## src/rtl/fb_pkg.sv

```systemverilog
// rtl/fb_pkg.sv - shared framebuffer widths, write-queue state enum and helpers
package fb_pkg;

    localparam int FB_ADDR_W = 12;
    localparam int FB_DATA_W = 8;

    typedef enum logic [1:0] {
        ST_IDLE  = 2'd0,
        ST_DRAIN = 2'd1,
        ST_HOLD  = 2'd2
    } wq_state_t;

    function automatic logic [7:0] sat_inc8(input logic [7:0] v);
        return (v == 8'hFF) ? v : v + 8'd1;
    endfunction

endpackage

```

## src/rtl/fb_wq_fifo.sv

```systemverilog
// rtl/fb_wq_fifo.sv - write-queue storage with extra-bit pointers; FB_WQ_COALESCE_EN merges same-address pushes
module fb_wq_fifo
    import fb_pkg::*;
#(
    parameter int DEPTH  = 16,
    parameter int ADDR_W = FB_ADDR_W,
    parameter int DATA_W = FB_DATA_W
) (
    input  logic                      clk,
    input  logic                      reset,
    input  logic                      i_push,
    input  logic                      i_pop,
    input  logic [ADDR_W-1:0]         i_addr,
    input  logic [DATA_W-1:0]         i_data,
    output logic [ADDR_W-1:0]         o_addr,
    output logic [DATA_W-1:0]         o_data,
    output logic [$clog2(DEPTH):0]    o_level,
    output logic [$clog2(DEPTH):0]    o_level_next,
    output logic                      o_full,
    output logic                      o_hit
);

    localparam int AW = $clog2(DEPTH);
    localparam int PW = AW + 1;

    logic [ADDR_W-1:0] r_mem_addr [DEPTH];
    logic [DATA_W-1:0] r_mem_data [DEPTH];
    logic [PW-1:0]     r_wr_ptr;
    logic [PW-1:0]     r_rd_ptr;
    logic              w_empty;
    logic              w_wr_en;
    logic              w_rd_en;
    logic              w_hit;

    assign w_empty = (r_wr_ptr == r_rd_ptr);
    assign o_full  = (r_wr_ptr[AW] != r_rd_ptr[AW]) &&
                     (r_wr_ptr[AW-1:0] == r_rd_ptr[AW-1:0]);
    assign o_level = r_wr_ptr - r_rd_ptr;

`ifdef FB_WQ_COALESCE_EN
    logic [AW-1:0] w_newest;
    assign w_newest = r_wr_ptr[AW-1:0] - AW'(1);
    // The newest entry is only mergeable if it is not leaving the queue this cycle.
    assign w_hit = i_push && !w_empty && !(i_pop && o_level == PW'(1)) &&
                   (r_mem_addr[w_newest] == i_addr);
`else
    assign w_hit = 1'b0;
`endif

    assign w_rd_en      = i_pop && !w_empty;
    assign w_wr_en      = i_push && !w_hit && (!o_full || w_rd_en);
    assign o_level_next = o_level + PW'(w_wr_en) - PW'(w_rd_en);
    assign o_hit        = w_hit;
    assign o_addr       = r_mem_addr[r_rd_ptr[AW-1:0]];
    assign o_data       = r_mem_data[r_rd_ptr[AW-1:0]];

    always_ff @(posedge clk or negedge reset) begin
        if (!reset) begin
            r_wr_ptr <= '0;
            r_rd_ptr <= '0;
        end else begin
            if (w_wr_en) r_wr_ptr <= r_wr_ptr + PW'(1);
            if (w_rd_en) r_rd_ptr <= r_rd_ptr + PW'(1);
        end
    end

    always_ff @(posedge clk) begin
        if (w_wr_en) begin
            r_mem_addr[r_wr_ptr[AW-1:0]] <= i_addr;
            r_mem_data[r_wr_ptr[AW-1:0]] <= i_data;
        end
`ifdef FB_WQ_COALESCE_EN
        else if (w_hit) begin
            r_mem_data[w_newest] <= i_data;
        end
`endif
    end

endmodule

```

## src/rtl/fb_write_queue.sv

```systemverilog
// rtl/fb_write_queue.sv - framebuffer write queue draining only during blanking; optional FB_WQ_COALESCE_EN
module fb_write_queue
    import fb_pkg::*;
#(
    parameter int DEPTH  = 16,
    parameter int ADDR_W = FB_ADDR_W,
    parameter int DATA_W = FB_DATA_W
) (
    input  logic                   clk,
    input  logic                   reset,
    input  logic                   display_on,
    input  logic                   in_we,
    input  logic [ADDR_W-1:0]      in_addr,
    input  logic [DATA_W-1:0]      in_data,
    input  logic                   clr_ovf,
    output logic                   ram_we,
    output logic [ADDR_W-1:0]      ram_addr,
    output logic [DATA_W-1:0]      ram_d,
    output logic [$clog2(DEPTH):0] level,
    output logic                   overflow,
    output logic [7:0]             drop_cnt
);

    localparam int LW = $clog2(DEPTH) + 1;

    wq_state_t         r_state;
    wq_state_t         w_next_state;
    logic              w_pop;
    logic              w_full;
    logic              w_hit;
    logic              w_drop;
    logic [LW-1:0]     w_level_next;
    logic [ADDR_W-1:0] w_head_addr;
    logic [DATA_W-1:0] w_head_data;

    fb_wq_fifo #(
        .DEPTH  (DEPTH),
        .ADDR_W (ADDR_W),
        .DATA_W (DATA_W)
    ) u_fifo (
        .clk          (clk),
        .reset        (reset),
        .i_push       (in_we),
        .i_pop        (w_pop),
        .i_addr       (in_addr),
        .i_data       (in_data),
        .o_addr       (w_head_addr),
        .o_data       (w_head_data),
        .o_level      (level),
        .o_level_next (w_level_next),
        .o_full       (w_full),
        .o_hit        (w_hit)
    );

    always_ff @(posedge clk or negedge reset) begin
        if (!reset) r_state <= ST_IDLE;
        else        r_state <= w_next_state;
    end

    // Pop also requires the live display_on so a rising edge stops the drain in the same cycle.
    always_comb begin
        w_next_state = ST_IDLE;
        w_pop        = 1'b0;
        if (r_state == ST_DRAIN && !display_on) w_pop = 1'b1;
        if (w_level_next != LW'(0)) w_next_state = display_on ? ST_HOLD : ST_DRAIN;
    end

    assign w_drop = in_we && w_full && !w_pop && !w_hit;

    always_ff @(posedge clk or negedge reset) begin
        if (!reset) begin
            overflow <= 1'b0;
            drop_cnt <= 8'd0;
        end else if (w_drop) begin
            overflow <= 1'b1;
            drop_cnt <= clr_ovf ? 8'd1 : sat_inc8(drop_cnt);
        end else if (clr_ovf) begin
            overflow <= 1'b0;
            drop_cnt <= 8'd0;
        end
    end

    always_ff @(posedge clk or negedge reset) begin
        if (!reset) begin
            ram_we   <= 1'b0;
            ram_addr <= '0;
            ram_d    <= '0;
        end else begin
            ram_we <= w_pop;
            if (w_pop) begin
                ram_addr <= w_head_addr;
                ram_d    <= w_head_data;
            end
        end
    end

endmodule
```

## config.mk

```make
export PLATFORM = asap7
export DESIGN_NAME = fb_write_queue
export DESIGN_NICKNAME = d
export VERILOG_FILES = /design/src/rtl/fb_pkg.sv /design/src/rtl/fb_wq_fifo.sv /design/src/rtl/fb_write_queue.sv
export SDC_FILE = /design/constraint.sdc
export NUM_CORES = 1
export LEC_CHECK = 0
export ABC_AREA = 1
export BUFFER_PORTS_ARGS = -buffer_cell BUFx2_ASAP7_75t_R
export CAP_MARGIN = 20
export CORE_MARGIN = 1
export CORE_UTILIZATION = 50
export CORNER = TC
export CTS_CLUSTER_DIAMETER = 25
export DETAILED_ROUTE_END_ITERATION = 12
export PLACE_DENSITY_LB_ADDON = 0.05
export SLEW_MARGIN = 30
export SYNTH_ARGS = -nofsm -noshare
export SYNTH_HDL_FRONTEND = slang
export SYNTH_SLANG_ARGS = --single-unit
```

## constraint.sdc

```tcl
# times in ps, capacitances in fF
create_clock -name clk -period 490 [get_ports clk]
set_clock_uncertainty 5 [all_clocks]
set_input_delay 98 -clock clk [delete_from_list [all_inputs] [get_ports clk]]
set_output_delay 98 -clock clk [all_outputs]
set_load 1 [all_outputs]
```

==> run_results.csv <==
group,metric,value,unit
synth,yosysSeqAreaShare,0.4227,
global_route,grt_pass1_wl,9668,um
cells_and_area,diodes,0,
global_route,track_usage,0.1264,
clock_network,htree_levels,1,
cells_and_area,final_cell_area,269.7,um^2
sta,worst_pin_slew,192.7,ps
die,start_util,0.5084,
die,ios,60,
synth,yosysMostFrequentCell,"AO21x1",
status,status,"completed",
synth,synth_comb_area_leader,"compound AO/OA/AOI/OAI gates",
sta,setup_viol,0,
route,drt-pass1-iter-count,4,
worst_setup_path,cp_num_buf_inv,5,
power_and_ir_drop,vdd_drop_max,5.857,mV
global_route,grt_max_degree,165,
sta,timing.final.crit_period,470.1,ps
worst_setup_path,arrival,532,ps
synth,synth_top_area_cell,"DFFHQNx1",
die,die-area,611.7,um^2
sta,hold_slack,9.097,ps
worst_setup_path,critPathKind,"register to register",
worst_setup_path,crit_path_start_kind,"register",
die,die_h,24.73,um
die,coreArea,508.3,um^2
synth,synth_cell_type_count,29,
placed_design,dpl_cell_area,260.3,um^2
synth,synth_fa_ha_area_frac,0.002370,
worst_setup_path,critical_path.cell_chain,"BUFx10 > BUFx24 > BUFx24 > INVx4 > BUFx3 > AO21x1 > AO21x1 > AO21x1 > AO21x1 > AOI21x1",
synth,yosysWarnings,1,
synth,yosys.area_share.simple,0.09795,
synth,synth-seq-cells,362,
placed_design,post-dp-hpwl,3857,um
sta,fin_tns_setup,0,ps
power_and_ir_drop,p_leak,206.0,nW
cells_and_area,drive_gt1_frac,0.1495,
worst_setup_path,cpPeakStageDelay,72,ps
clock_network,clock_path_buffers,3,
sta,hold_violations,0,
synth,netlist_area,258.4,um^2
cells_and_area,num-nets-final,1987,
synth,ys_top_cells_by_area,"DFFHQNx1, AO21x1, OAI21x1",
route,post_drt_wl_per_cell,3.064,um
power_and_ir_drop,power_density,19560,mW/mm^2
clock_network,cts_tree,"built",
synth,synth_top_area_frac,0.3611,
clock_network,clock_sinks,362,
route,ant_nets,0,
worst_setup_path,critPathMaxFanout,70,
sta,maxSlewHeadroom,0.3978,
synth,synth_xor_area_frac,0.01552,
clock_network,path_clk_slew,18,ps
synth,syn_avg_cell_area,0.1318,um^2
clock_network,clock_latency,92,ps
worst_setup_path,cp.required,552,ps
worst_setup_path,r2r_start,"u_fifo.r_rd_ptr[0]$_DFFE_PN0P_",
sta,drv_slew,0,
clock_network,cts_made_buffers,21,
clock_network,root_buffer,"BUFx8",
synth,synth_cells,1961,
worst_setup_path,startpoint,"u_fifo.r_rd_ptr[0]$_DFFE_PN0P_",
sta,rsz0062_at_grt,"false",
synth,synth_compound_gate_area_share,0.3827,
worst_hold_path,hold_class,"input port to register",
worst_setup_path,crit_path_end_kind,"register",
synth,synthTopCellsByCount,"AO21x1, DFFHQNx1, OAI21x1",
worst_hold_path,hold_path_startpoint,"clr_ovf",
route,finalWirelength,6553,um
die,fp.dieW,24.73,um
sta,fmax,2.127,GHz
job,cap_viol_max_count,0,
placed_design,port_buffers,59,
clock_network,hold_buffers,0,
route,via_per_inst,8.467,
synth,async_flop_share,0.1160,
global_route,first_global_vias,16000,
route,drc,0,
cells_and_area,syn2layout_area_growth,4.367,%
route,vias,18110,
global_route,grt-ovfl-total,0,
placed_design,gp_congestion,0.5539,
worst_setup_path,crit_family,"buffers and inverters",
die,row_count,83,
worst_setup_path,crit_top_cell,"AO21x1",
sta,fin_crit_sh,0.9594,
route,drt_iter0_drc,373,
worst_setup_path,crit_slowest_cell,"DFFASRHQNx1",
synth,ys.flop_type,"DFFHQNx1",
## layout make-up
type                    instances  area [um^2]
inverters                     102        4.578
repair buffers                130        12.09
fillers                      2619        238.6
tie cells                      42        1.837
flip-flops and latches        362        109.2
multi-input cells            1300        128.8
clock inverters                 2       0.1458
clock buffers                  35        8.150
well taps                     166        4.841
## worst reg2reg max path, stage delays in order (launching register included)
cell and delay (ps):
DFFASRHQNx1 72, BUFx10 37, BUFx24 38, BUFx24 66
INVx4 28, BUFx3 42, AO21x1 76, AO21x1 24
AO21x1 22, AO21x1 23, AOI21x1 12
## repair_timing
action | in CTS | in global routing
setup buffers | 1 | 1
setup endpoints to repair | 3 | 2
resized for setup | 2 | 2
## through the flow
stage | utilization | instances | setup slack [ps] | power (mW)
2_1_floorplan | - | 2002 | 28.42 | 4.283
3_3_place_gp | 0.5121 | 2098 | 66.81 | 4.601
3_5_place_dp | 0.5121 | 2098 | 64.32 | 4.618
4_1_cts | 0.5287 | 2136 | 1.382 | 5.250
5_1_grt | 0.5306 | 2139 | 1.958 | 5.448
6_report | 0.5306 | 2139 | 19.87 | 5.274
## flip-flops by register name (all words and copies together) (netlist names), 2 cells and up
name,count
drop_cnt,8
u_fifo.r_wr_ptr,5
ram_d,8
u_fifo.r_mem_data,128
ram_addr,12
r_state,2
u_fifo.r_mem_addr,192
u_fifo.r_rd_ptr,5
## power breakdown
group | total [mW] | switching [mW] | internal (mW)
combinational | 2.68 | 1.47 | 1.21
clock | 0.651 | 0.309 | 0.342
sequential | 1.94 | 0.249 | 1.69
total | 5.27 | 2.03 | 3.24
## final timing paths
check / end / cells after the start / slack [ps]
worst max-delay path: ram_addr[4]$_DFFE_PN0P_ / 10 / 20
worst min-delay path: drop_cnt[7]$_DFFE_PN0P_ / 2 / 9
worst max register to register: ram_addr[4]$_DFFE_PN0P_ / 10 / 20
worst min register to register: drop_cnt[4]$_DFFE_PN0P_ / 1 / 51
max in group asynchronous: ram_d[4]$_DFFE_PN0P_ / 2 / 343
min in group asynchronous: drop_cnt[7]$_DFFE_PN0P_ / 1 / 23
## metal layers
metal,up-vias,wire length (um),global-route usage
M1,6664,-,-
M2,10400,2545,0.3016
M3,971,3385,0.2760
M4,77,529,0.01886
M5,0,92,0.01329
M6,0,0,0
M7,-,0,0
## cells by family after synthesis
group,count (synthesis)
flip-flops,362
AND/OR/NAND/NOR,280
other,1
buffers and inverters,298
adder cells (fa/ha/maj),3
XOR/XNOR,25
AO/OA/AOI/OAI,992
## cells in the final DEF (no fill, tap or decap), drive strengths merged, types with 5 or more instances in the layout
master | Yosys | layout
AND2 | 36 | 36
DFFASRHQN | 42 | 42
OR4 | 40 | 40
OAI22 | 20 | 20
XNOR2 | 5 | 5
AO21 | 572 | 572
OR3 | 7 | 7
DFFHQN | 320 | 320
AO221 | 6 | 6
TIEHI | 1 | 42
NOR2 | 49 | 49
BUF | 196 | 165
OAI21 | 263 | 263
AOI21 | 70 | 70
INV | 102 | 104
NAND2 | 141 | 141
OA21 | 61 | 61
XOR2 | 20 | 20
(Power assumes the default switching activity.)
